`src/rtl/axis_hfilter3.sv`:
```
// Horizontal [1 2 1]/4 smoothing filter for an AXI-Stream raster, one pixel per beat,
// with edge replication at both ends of every line and a single-entry output register.
module axis_hfilter3 #(
    parameter int DATA_BYTES = 1,
    parameter int DATA_BITS  = DATA_BYTES * 8,
    parameter int LINE_WIDTH = 640,
    parameter int COL_BITS   = $clog2(LINE_WIDTH)
) (
    input  logic                 clk_i,
    input  logic                 rstn_i,
    input  logic [DATA_BITS-1:0] axis_s_data_i,
    input  logic                 axis_s_valid_i,
    output logic                 axis_s_ready_o,
    input  logic                 axis_s_last_i,
    output logic [DATA_BITS-1:0] axis_m_data_o,
    output logic                 axis_m_valid_o,
    input  logic                 axis_m_ready_i,
    output logic                 axis_m_last_o
);

    localparam int SUM_BITS = DATA_BITS + 2;

    typedef enum logic [1:0] {
        ST_FIRST = 2'd0,
        ST_RUN   = 2'd1,
        ST_FLUSH = 2'd2
    } state_t;

    state_t                state_q, state_d;
    logic [DATA_BITS-1:0]  prev_q, prev_d;
    logic [DATA_BITS-1:0]  cur_q, cur_d;
    logic [COL_BITS-1:0]   col_q, col_d;
    logic                  flush_last_q, flush_last_d;
    logic [DATA_BITS-1:0]  out_data_q, out_data_d;
    logic                  out_valid_q, out_valid_d;
    logic                  out_last_q, out_last_d;

    logic                  free;
    logic                  in_xfer;
    logic                  col_at_end;
    logic [SUM_BITS-1:0]   sum_run;
    logic [SUM_BITS-1:0]   sum_flush;

    assign free           = !out_valid_q || axis_m_ready_i;
    assign axis_s_ready_o = rstn_i && (state_q != ST_FLUSH) && free;
    assign in_xfer        = axis_s_valid_i && axis_s_ready_o;
    assign col_at_end     = (col_q == COL_BITS'(LINE_WIDTH - 1));

    assign axis_m_data_o  = out_data_q;
    assign axis_m_valid_o = out_valid_q;
    assign axis_m_last_o  = out_last_q;

    // Two guard bits hold the worst case 4*max+2 without wrapping.
    assign sum_run   = SUM_BITS'(prev_q) + (SUM_BITS'(cur_q) << 1)
                     + SUM_BITS'(axis_s_data_i) + SUM_BITS'(2);
    assign sum_flush = SUM_BITS'(prev_q) + (SUM_BITS'(cur_q) << 1)
                     + SUM_BITS'(cur_q) + SUM_BITS'(2);

    always_ff @(posedge clk_i or negedge rstn_i) begin
        if (!rstn_i) begin
            state_q      <= ST_FIRST;
            prev_q       <= '0;
            cur_q        <= '0;
            col_q        <= '0;
            flush_last_q <= 1'b0;
            out_data_q   <= '0;
            out_valid_q  <= 1'b0;
            out_last_q   <= 1'b0;
        end else begin
            state_q      <= state_d;
            prev_q       <= prev_d;
            cur_q        <= cur_d;
            col_q        <= col_d;
            flush_last_q <= flush_last_d;
            out_data_q   <= out_data_d;
            out_valid_q  <= out_valid_d;
            out_last_q   <= out_last_d;
        end
    end

    always_comb begin
        state_d = state_q;
        case (state_q)
            ST_FIRST: if (in_xfer && !axis_s_last_i) state_d = ST_RUN;
            ST_RUN:   if (in_xfer && (col_at_end || axis_s_last_i)) state_d = ST_FLUSH;
            ST_FLUSH: if (free) state_d = ST_FIRST;
            default:  state_d = ST_FIRST;
        endcase
    end

    always_comb begin
        prev_d       = prev_q;
        cur_d        = cur_q;
        col_d        = col_q;
        flush_last_d = flush_last_q;
        out_data_d   = out_data_q;
        out_last_d   = out_last_q;
        out_valid_d  = out_valid_q && !axis_m_ready_i;

        case (state_q)
            ST_FIRST: begin
                if (in_xfer) begin
                    // Both taps reload so a new line never sees the previous line's pixels.
                    prev_d = axis_s_data_i;
                    cur_d  = axis_s_data_i;
                    if (axis_s_last_i) begin
                        col_d       = '0;
                        out_data_d  = axis_s_data_i;
                        out_last_d  = 1'b1;
                        out_valid_d = 1'b1;
                    end else begin
                        col_d = COL_BITS'(1);
                    end
                end
            end
            ST_RUN: begin
                if (in_xfer) begin
                    out_data_d  = DATA_BITS'(sum_run >> 2);
                    out_last_d  = 1'b0;
                    out_valid_d = 1'b1;
                    prev_d      = cur_q;
                    cur_d       = axis_s_data_i;
                    col_d       = col_at_end ? col_q : col_q + COL_BITS'(1);
                    if (col_at_end || axis_s_last_i) begin
                        flush_last_d = axis_s_last_i;
                    end
                end
            end
            ST_FLUSH: begin
                if (free) begin
                    out_data_d  = DATA_BITS'(sum_flush >> 2);
                    out_last_d  = flush_last_q;
                    out_valid_d = 1'b1;
                    col_d       = '0;
                end
            end
            default: begin
                col_d = '0;
            end
        endcase
    end

endmodule
```
`config.mk`:
```
export PLATFORM = ihp-sg13g2
export DESIGN_NAME = axis_hfilter3
export DESIGN_NICKNAME = d
export VERILOG_FILES = /design/src/rtl/axis_hfilter3.sv
export SDC_FILE = /design/constraint.sdc
export NUM_CORES = 1
export LEC_CHECK = 0
export ABC_CLOCK_PERIOD_IN_PS = 3500
export BUFFER_PORTS_ARGS = -buffer_cell sg13g2_buf_1
export CAP_MARGIN = 10
export CELL_PAD_IN_SITES_DETAIL_PLACEMENT = 0
export CELL_PAD_IN_SITES_GLOBAL_PLACEMENT = 1
export CORE_AREA = 20 20 125 232
export DETAILED_ROUTE_END_ITERATION = 12
export DIE_AREA = 0 0 145 252
export PLACE_DENSITY = 0.59
export SKIP_CTS_REPAIR_TIMING = 1
export SYNTH_ARGS = -nofsm -noshare
export SYNTH_HDL_FRONTEND = slang
export SYNTH_SLANG_ARGS = --single-unit
```
`constraint.sdc`:
```
create_clock -name clk_i -period 3.5 [get_ports clk_i]
set_input_delay 0.7 -clock clk_i [delete_from_list [all_inputs] [get_ports clk_i]]
set_output_delay 0.7 -clock clk_i [all_outputs]
set_load 0.01 [all_outputs]
```
==> results of run 1 <==
## report_power, final
group | total, mW | switching, mW | internal, mW
Clock | 0.323 | 0.132 | 0.190
Combinational | 1.15 | 0.697 | 0.451
Sequential | 0.818 | 0.0725 | 0.745
## area by class of cell
class | count | area [um2] | share of cell area
Clock buffer | 9 | 212 | 0.0316
Clock inverter | 1 | 5.44 | 0.000810
Inverter | 21 | 114 | 0.0170
Multi-Input combinational cell | 409 | 4090 | 0.609
Sequential cell | 39 | 1910 | 0.284
Timing Repair Buffer | 53 | 385 | 0.0573
## cell families (layout without fill, tap and decap cells)
kind of cell    after synthesis  count (layout)
compound gates              139             139
flops                        39              39
simple gates                212             212
xor+xnor                     43              43
buf+inv                      65              84
mux                          15              15
## worst max-delay path: cells and delay by family
kind / cells / cell delay, ns
multiplexers: 1 / 0.20
AO/OA/AOI/OAI: 3 / 0.69
buffers and inverters: 2 / 0.25
AND/OR/NAND/NOR: 6 / 0.88
## sequential cells by signal, indices dropped and copies added (netlist names)
register,cells
flush_last_q,1
state_q,2
cur_q,8
axis_m_data_o,8
prev_q,8
axis_m_valid_o,1
axis_m_last_o,1
col_q,10
## path summary, 6_finish.rpt
kind / startpoint / to / slack [ns] / cells after the start
max: axis_s_data_i[2] / axis_m_data_o[5] / 0.84 / 12
min: flush_last_q / flush_last_q / 0.30 / 2
max reg2reg: prev_q[2] / axis_m_data_o[6] / 0.88 / 11
min reg2reg: flush_last_q / flush_last_q / 0.30 / 2
max in group asynchronous: rstn_i / prev_q[7] / 2.08 / 3
min in group asynchronous: rstn_i / prev_q[0] / 0.88 / 1
## stage by stage
step	setup slack (ns)	power, mW
2_1_floorplan	1.12	1.70
3_3_place_gp	0.749	1.96
3_5_place_dp	0.692	1.97
4_1_cts	0.863	2.30
5_1_grt	0.626	2.45
6_report	0.844	2.29
## layout by cell type (no fill, tap or decap)
master,instances
nor2_1,55
nor2b_1,4
a21oi_1,46
o21ai_1,58
a22oi_1,8
nor3_1,7
buf_1,53
xor2_1,9
and3_1,3
nand4_1,7
nor4_1,5
a21o_1,8
dfrbpq_1,39
mux2_1,15
and4_1,1
xnor2_1,34
buf_8,9
nand2b_1,14
or3_1,4
a221oi_1,19
and2_1,21
nand3b_1,2
nand3_1,19
nand2_1,61
or4_1,2
inv_1,22
or2_1,6
nor2_2,1
## layer usage
| layer | up-vias | wire length, um | part of all wire |
|---|---|---|---|
| Metal1 | 1832 | - | - |
| Metal2 | 1667 | 9690 | 0.63 |
| Metal3 | 102 | 5050 | 0.33 |
| Metal4 | 0 | 748 | 0.048 |
| Metal5 | - | 0 | 0 |
==> impl_metrics.env, run 1 <==
export IMPL_status="complete, no violations"
export IMPL_hp_class="reg2reg"
export IMPL_period_minus_slack_ns=2.66
export IMPL_cts_sinks=39
export IMPL_antenna_found_initial=0
export IMPL_ir_worst_vdd_v=0.00438
export IMPL_path_class="in2reg"
export IMPL_grt_pass1_vias=3345
export IMPL_die_y_um=252
export IMPL_worstPathCellList="buf_1, inv_1, nor4_1, nand2_1, nor2_1, a21o_1, nand2_1, a221oi_1, a221oi_1, nor4_1, mux2_1, nand3_1"
export IMPL_syn_instance_count=513
export IMPL_route_detailed_drc=0
export IMPL_nFillCells=1509
export IMPL_synthToLayoutAreaGrowth_pct=3.52
export IMPL_globalRoutemetal2Util=0.185
export IMPL_final_cells=532
export IMPL_port_buffers=23
export IMPL_worst_hold_slack_ns=0.298
export IMPL_cts_tree="done"
export IMPL_start_util=0.298
export IMPL_cts_root_buf="buf_8"
export IMPL_post_route_cell_area_um2=6720
export IMPL_clock_skew_ns=0.00550
export IMPL_postPlaceCellArea_um2=6500
export IMPL_fin_crit_sh=0.759
export IMPL_htree_levels=3
export IMPL_metal4_usage=0.00238
export IMPL_core_area_um2=21800
export IMPL_wl_per_cell_um=29.1
export IMPL_critPathMaxStageDelay_ns=0.38
export IMPL_grt_first_pass_wirelength_um=24000
export IMPL_maxCapViolCount=0
export IMPL_cp_arrival_ns=2.71
export IMPL_end_kind="flip-flop"
export IMPL_seq_area_frac_synth=0.294
export IMPL_grt_setup_unrepaired="false"
export IMPL_powerDensity_nw_per_um2=341
export IMPL_place_inst=522
export IMPL_finish_net_count=546
export IMPL_synthTopCellsByCount="nand2_1 (61), o21ai_1 (58), nor2_1 (55)"
export IMPL_clkTransAtPathRegs_ns=0.03
export IMPL_critPathSlowestCell="a221oi_1"
export IMPL_avgSynthCellArea_um2=12.6
export IMPL_gp_congestion=0.494
export IMPL_slew_headroom=0.829
export IMPL_tns_ns=0
export IMPL_synth_top_area_cell="dfrbpq_1"
export IMPL_crit_fanout=6
export IMPL_grtUsagemetal3=0.0669
export IMPL_yosysMostFrequentCell="nand2_1"
export IMPL_final_setup_viol_count=0
export IMPL_max_slew_worst_pin_slew_ns=0.428
export IMPL_hold_viol=0
export IMPL_synth_simple_gate_area_share=0.275
export IMPL_grt_busiest_layer="Metal2"
export IMPL_ys_flop_type="dfrbpq_1"
export IMPL_synth_nets=526
export IMPL_numCtsBuffers=9
export IMPL_layout_drive_gt1_share=0.0188
export IMPL_maxSlewViolCount=0
export IMPL_max_freq_mhz=376
export IMPL_route_vias_total=3601
export IMPL_drt_initial_drc_count=193
export IMPL_antenna_left=0
export IMPL_synthTopCellsByArea="dfrbpq_1 (29%), o21ai_1 (8.1%), xnor2_1 (7.6%)"
export IMPL_diodes=0
export IMPL_vias_per_cell=6.77
export IMPL_dieArea_um2=36500
export IMPL_grt_max_degree=9
export IMPL_synth_cell_types=30
export IMPL_fanout_violations=0
export IMPL_rows=55
export IMPL_final_core_util=0.309
export IMPL_synth_mux_area_frac=0.0419
export IMPL_ys_ff_latch=39
export IMPL_drt_first_pass_iters=5
export IMPL_hpwlAfterDp_um=12700
export IMPL_yosys_area_top_type_share=0.294
export IMPL_tap_cells=0
export IMPL_yosys_warnings=1
export IMPL_die_w_um=145
export IMPL_synth_compound_area_frac=0.217
export IMPL_clk_latency_ns=0.18
export IMPL_globalRouteOverflowTotal=0
export IMPL_synth_xor_area_share=0.0962
export IMPL_startpoint_type="primary input"
export IMPL_clockBufferDepth=2
export IMPL_syn_cell_area_um2=6490
export IMPL_wl_um=15500
export IMPL_grt_usage=0.0599
export IMPL_worstPathRequired_ns=3.56
export IMPL_synth_comb_area_leader="simple AND/OR/NAND/NOR gates"
export IMPL_power_leakage_nw=959
export IMPL_ioPinCount=24
No activity file was read; power rests on OpenSTA's default activity.
==> run 2: changes to the inputs <==
--- a/config.mk
+++ b/config.mk
@@ -5,7 +5,7 @@
 export SDC_FILE = /design/constraint.sdc
 export NUM_CORES = 1
 export LEC_CHECK = 0
-export ABC_CLOCK_PERIOD_IN_PS = 3500
+export ABC_CLOCK_PERIOD_IN_PS = 2440
 export BUFFER_PORTS_ARGS = -buffer_cell sg13g2_buf_1
 export CAP_MARGIN = 10
 export CELL_PAD_IN_SITES_DETAIL_PLACEMENT = 0
@@ -13,7 +13,7 @@
 export CORE_AREA = 20 20 125 232
 export DETAILED_ROUTE_END_ITERATION = 12
 export DIE_AREA = 0 0 145 252
-export PLACE_DENSITY = 0.59
+export PLACE_DENSITY = 0.61
 export SKIP_CTS_REPAIR_TIMING = 1
 export SYNTH_ARGS = -nofsm -noshare
 export SYNTH_HDL_FRONTEND = slang
==> constraint.sdc (replaced) <==
create_clock -name clk_i -period 2.44 [get_ports clk_i]
set_input_delay 0.488 -clock clk_i [delete_from_list [all_inputs] [get_ports clk_i]]
set_output_delay 0.488 -clock clk_i [all_outputs]
set_load 0.01 [all_outputs]
==> impl_metrics.env, run 2 (synthesis results as in run 1) <==
export IMPL_status="complete, no violations"
export IMPL_crit_start="prev_q[1]"
export IMPL_maxCapViolCount=0
export IMPL_grt_pass1_vias=3379
export IMPL_max_slew_worst_pin_slew_ns=0.337
export IMPL_final_setup_viol_count=0
export IMPL_total_power_mw=3.33
export IMPL_cts_sinks=39
export IMPL_grt_usage=0.0599
export IMPL_drt_initial_drc_count=229
export IMPL_crit_fanout=6
export IMPL_end_kind="flip-flop"
export IMPL_power_leakage_nw=938
export IMPL_grt_first_pass_wirelength_um=24000
export IMPL_diodes=0
export IMPL_die_w_um=145
export IMPL_layout_drive_gt1_share=0.0284
export IMPL_min_from="col_q[9]"
export IMPL_largest_register="col_q"
export IMPL_place_inst=544
export IMPL_max_freq_mhz=446
export IMPL_post_route_cell_area_um2=6950
export IMPL_reg2reg_from="prev_q[1]"
export IMPL_fin_crit_sh=0.920
export IMPL_path_class="reg2reg"
export IMPL_ir_worst_vdd_v=0.00277
export IMPL_clock_skew_ns=0.00377
export IMPL_worstPathRequired_ns=2.49
export IMPL_antenna_found_initial=0
export IMPL_drt_first_pass_iters=4
export IMPL_hp_class="reg2reg"
export IMPL_route_vias_total=3693
export IMPL_die_y_um=252
export IMPL_port_buffers=23
export IMPL_wl_per_cell_um=27.7
export IMPL_numCtsBuffers=9
export IMPL_setup_ws_ns=0.196
export IMPL_period_minus_slack_ns=2.24
export IMPL_cts_tree="done"
export IMPL_grt_max_degree=9
export IMPL_route_detailed_drc=0
export IMPL_gp_congestion=0.501
export IMPL_largest_reg_flops=10
export IMPL_maxSlewViolCount=0
export IMPL_start_util=0.298
export IMPL_mostFrequentLayoutCells="buf_1 (80), nand2_1 (60), o21ai_1 (58), nor2_1 (55), a21oi_1 (46)"
export IMPL_powerDensity_nw_per_um2=478
export IMPL_fanout_violations=0
export IMPL_hold_viol=0
export IMPL_finish_net_count=577
export IMPL_vias_per_cell=6.56
export IMPL_rows=55
export IMPL_synthToLayoutAreaGrowth_pct=7.19
export IMPL_tap_cells=0
export IMPL_final_cells=563
export IMPL_clkTransAtPathRegs_ns=0.03
export IMPL_clockBufferDepth=2
export IMPL_ioPinCount=24
export IMPL_dieArea_um2=36500
export IMPL_clk_latency_ns=0.17
export IMPL_htree_levels=3
export IMPL_cts_root_buf="buf_8"
export IMPL_slew_headroom=0.866
export IMPL_wl_um=15600
export IMPL_startpoint_type="flip-flop"
export IMPL_postPlaceCellArea_um2=6660
export IMPL_antenna_left=0
export IMPL_place_ws_ns=0.0942
export IMPL_layout_commonest_cell="buf_1"
export IMPL_core_area_um2=21800
export IMPL_cp_arrival_ns=2.30
export IMPL_hpwlAfterDp_um=12900
export IMPL_globalRouteOverflowTotal=0
[run 2: report_power, final]
part | total (mW) | internal [mW] | switching (mW)
Clock | 0.456 | 0.272 | 0.183
Combinational | 1.70 | 0.708 | 0.995
Sequential | 1.17 | 1.07 | 0.0984
[run 2: final timing paths]
path	to	slack (ns)	cells past startpoint
setup / recovery	axis_m_data_o[7]	0.20	13
hold / removal	col_q[9]	0.29	1
setup reg to reg	axis_m_data_o[7]	0.20	13
hold reg to reg	col_q[9]	0.29	1
max in group asynchronous	prev_q[5]	0.85	5
min in group asynchronous	axis_m_data_o[0]	0.68	2
[run 2: cell type report]
| class | instances | area (um2) |
|---|---|---|
| Fill cell | 1523 | 14800 |
| Clock inverter | 1 | 5.44 |
| Sequential cell | 39 | 1910 |
| Timing Repair Buffer | 84 | 617 |
| Inverter | 21 | 114 |
| Clock buffer | 9 | 212 |
| Multi-Input combinational cell | 409 | 4100 |
[run 2: worst max-delay path, stage by stage, from the launching register on]
cell and delay [ns]:
dfrbpq_1 0.21, nand3_1 0.21, a221oi_1 0.22, buf_1 0.12, a221oi_1 0.10, or3_1 0.17, a221oi_1 0.20, buf_1 0.16
xnor2_1 0.18, o21ai_1 0.13, nand4_1 0.15, buf_1 0.11, o21ai_1 0.09, nand3_1 0.07
[run 2: layer usage]
layer / routed length (um) / part of all wire / vias to the layer above / GRT usage
Metal5: 0 / 0 / - / 0
Metal4: 1060 / 0.068 / 0 / 0.000125
Metal3: 5100 / 0.33 / 125 / 0.0674
Metal2: 9440 / 0.60 / 1673 / 0.187
Metal1: - / - / 1895 / -
[run 2: metrics by stage]
step / TNS, ns / hold slack [ns] / utilization
floorplan: 0 / 0.268 / -
global placement: 0 / 0.283 / 0.306
detailed placement: 0 / 0.285 / 0.306
CTS: 0 / 0.295 / 0.316
global route: -0.0156 / 0.319 / 0.320
finish: 0 / 0.292 / 0.320
==> run 3: changes to the inputs <==
--- a/config.mk
+++ b/config.mk
@@ -5,7 +5,7 @@
 export SDC_FILE = /design/constraint.sdc
 export NUM_CORES = 1
 export LEC_CHECK = 0
-export ABC_CLOCK_PERIOD_IN_PS = 2440
+export ABC_CLOCK_PERIOD_IN_PS = 2600
 export BUFFER_PORTS_ARGS = -buffer_cell sg13g2_buf_1
 export CAP_MARGIN = 10
 export CELL_PAD_IN_SITES_DETAIL_PLACEMENT = 0
@@ -13,7 +13,7 @@
 export CORE_AREA = 20 20 125 232
 export DETAILED_ROUTE_END_ITERATION = 12
 export DIE_AREA = 0 0 145 252
-export PLACE_DENSITY = 0.61
+export PLACE_DENSITY = 0.59
 export SKIP_CTS_REPAIR_TIMING = 1
 export SYNTH_ARGS = -nofsm -noshare
 export SYNTH_HDL_FRONTEND = slang
==> constraint.sdc (replaced) <==
create_clock -name clk_i -period 2.6 [get_ports clk_i]
set_input_delay 0.52 -clock clk_i [delete_from_list [all_inputs] [get_ports clk_i]]
set_output_delay 0.52 -clock clk_i [all_outputs]
set_load 0.01 [all_outputs]
==> impl_metrics.env, run 3 (synthesis results as in run 1) <==
export IMPL_tns_ns=0
export IMPL_grt_first_pass_wirelength_um=23800
export IMPL_end_kind="flip-flop"
export IMPL_intPower_mw=1.88
export IMPL_grt_max_degree=9
export IMPL_hpwlAfterDp_um=12800
export IMPL_start_util=0.298
export IMPL_max_freq_mhz=425
export IMPL_die_w_um=145
export IMPL_place_inst=529
export IMPL_final_setup_viol_count=0
export IMPL_seq_power_share=0.361
export IMPL_globalRouteOverflowTotal=0
export IMPL_power_leakage_nw=948
export IMPL_status="complete, no violations"
export IMPL_grt_pass1_vias=3370
export IMPL_antenna_found_initial=0
export IMPL_cp_arrival_ns=2.40
export IMPL_dieArea_um2=36500
export IMPL_drt_initial_drc_count=229
export IMPL_synthToLayoutAreaGrowth_pct=4.75
export IMPL_maxSlewViolCount=0
export IMPL_maxCapViolCount=0
export IMPL_cts_tree="done"
export IMPL_final_core_util=0.312
export IMPL_worst_hold_slack_ns=0.297
export IMPL_period_minus_slack_ns=2.35
export IMPL_postPlaceCellArea_um2=6560
export IMPL_fanout_violations=0
export IMPL_rows=55
export IMPL_grt_setup_unrepaired="false"
export IMPL_largest_reg_flops=10
export IMPL_mostFrequentLayoutCells="nand2_1 (61), buf_1 (60), o21ai_1 (58), nor2_1 (55), a21oi_1 (46)"
export IMPL_clk_latency_ns=0.18
export IMPL_hold_viol=0
export IMPL_power_share_switching=0.387
export IMPL_port_buffers=23
export IMPL_ioPinCount=24
export IMPL_wl_per_cell_um=28.8
export IMPL_numCtsBuffers=9
export IMPL_startpoint_type="flip-flop"
export IMPL_vias_per_cell=6.63
export IMPL_core_area_um2=21800
export IMPL_post_route_cell_area_um2=6800
export IMPL_layout_commonest_cell="nand2_1"
export IMPL_cts_root_buf="buf_8"
export IMPL_htree_levels=3
export IMPL_clock_skew_ns=0.00541
export IMPL_crit_fanout=7
export IMPL_p_comb_frac=0.498
export IMPL_reg2reg_from="prev_q[2]"
export IMPL_largest_register="col_q"
export IMPL_antenna_left=0
export IMPL_fin_crit_sh=0.905
export IMPL_clockBufferDepth=2
export IMPL_die_y_um=252
export IMPL_setup_ws_ns=0.246
export IMPL_total_power_mw=3.07
export IMPL_final_cells=541
export IMPL_wl_um=15600
export IMPL_cts_sinks=39
export IMPL_grt_usage=0.0597
export IMPL_path_class="reg2reg"
export IMPL_route_detailed_drc=0
export IMPL_slew_headroom=0.806
export IMPL_diodes=0
export IMPL_route_vias_total=3588
export IMPL_ir_worst_vdd_v=0.00337
export IMPL_worstPathRequired_ns=2.65
export IMPL_drt_first_pass_iters=4
export IMPL_gp_congestion=0.495
export IMPL_finish_net_count=555
export IMPL_clock_power_share=0.141
export IMPL_hp_class="reg2reg"
export IMPL_max_slew_worst_pin_slew_ns=0.486
export IMPL_clkTransAtPathRegs_ns=0.03
export IMPL_layout_drive_gt1_share=0.0222
export IMPL_place_ws_ns=0.213
export IMPL_powerDensity_nw_per_um2=452
export IMPL_tap_cells=0
export IMPL_crit_start="prev_q[2]"
export IMPL_min_from="col_q[4]"
export IMPL_nFillCells=1532
export IMPL_p_switching_mw=1.19
[run 3: path summary, 6_finish.rpt]
kind | endpoint | slack [ns] | cells past startpoint
setup / recovery | axis_m_data_o[6] | 0.25 | 12
hold / removal | col_q[4] | 0.30 | 1
setup reg to reg | axis_m_data_o[6] | 0.25 | 12
hold reg to reg | col_q[4] | 0.30 | 1
max in group asynchronous | state_q[0] | 1.30 | 3
min in group asynchronous | axis_m_data_o[0] | 0.70 | 1
[run 3: power groups by stage]
stage	registers, mW	clock network, mW	logic, mW
4_1_cts	1.11	0.449	1.53
5_1_grt	1.13	0.473	1.71
3_5_place_dp	1.12	0	1.53
6_report	1.11	0.434	1.53
2_1_floorplan	1.07	0	1.22
3_3_place_gp	1.12	0	1.52
[run 3: final cells by class]
| class | instances | area, um2 | share of cell area |
|---|---|---|---|
| Clock buffer | 9 | 212 | 0.0312 |
| Clock inverter | 1 | 5.44 | 0.000801 |
| Inverter | 21 | 114 | 0.0168 |
| Multi-Input combinational cell | 409 | 4090 | 0.602 |
| Sequential cell | 39 | 1910 | 0.281 |
| Timing Repair Buffer | 62 | 464 | 0.0683 |
[run 3: routing by layer]
metal	GRT usage	share of wire	up-vias	wire length (um)
Metal2	0.188	0.63	1638	9790
Metal1	-	-	1852	-
Metal3	0.0659	0.31	98	4890
Metal5	0	0	-	0
Metal4	0.000626	0.057	0	889
[run 3: worst max-delay path, stage by stage, from the launching register on]
cell and delay (ns):
dfrbpq_1 0.26, xnor2_1 0.38, a22oi_1 0.21, or3_1 0.19, nand4_1 0.06, nand4_1 0.19, nand2_1 0.10, a221oi_1 0.10
buf_1 0.15, a221oi_1 0.27, a21o_1 0.17, nand3_1 0.08, o21ai_1 0.05
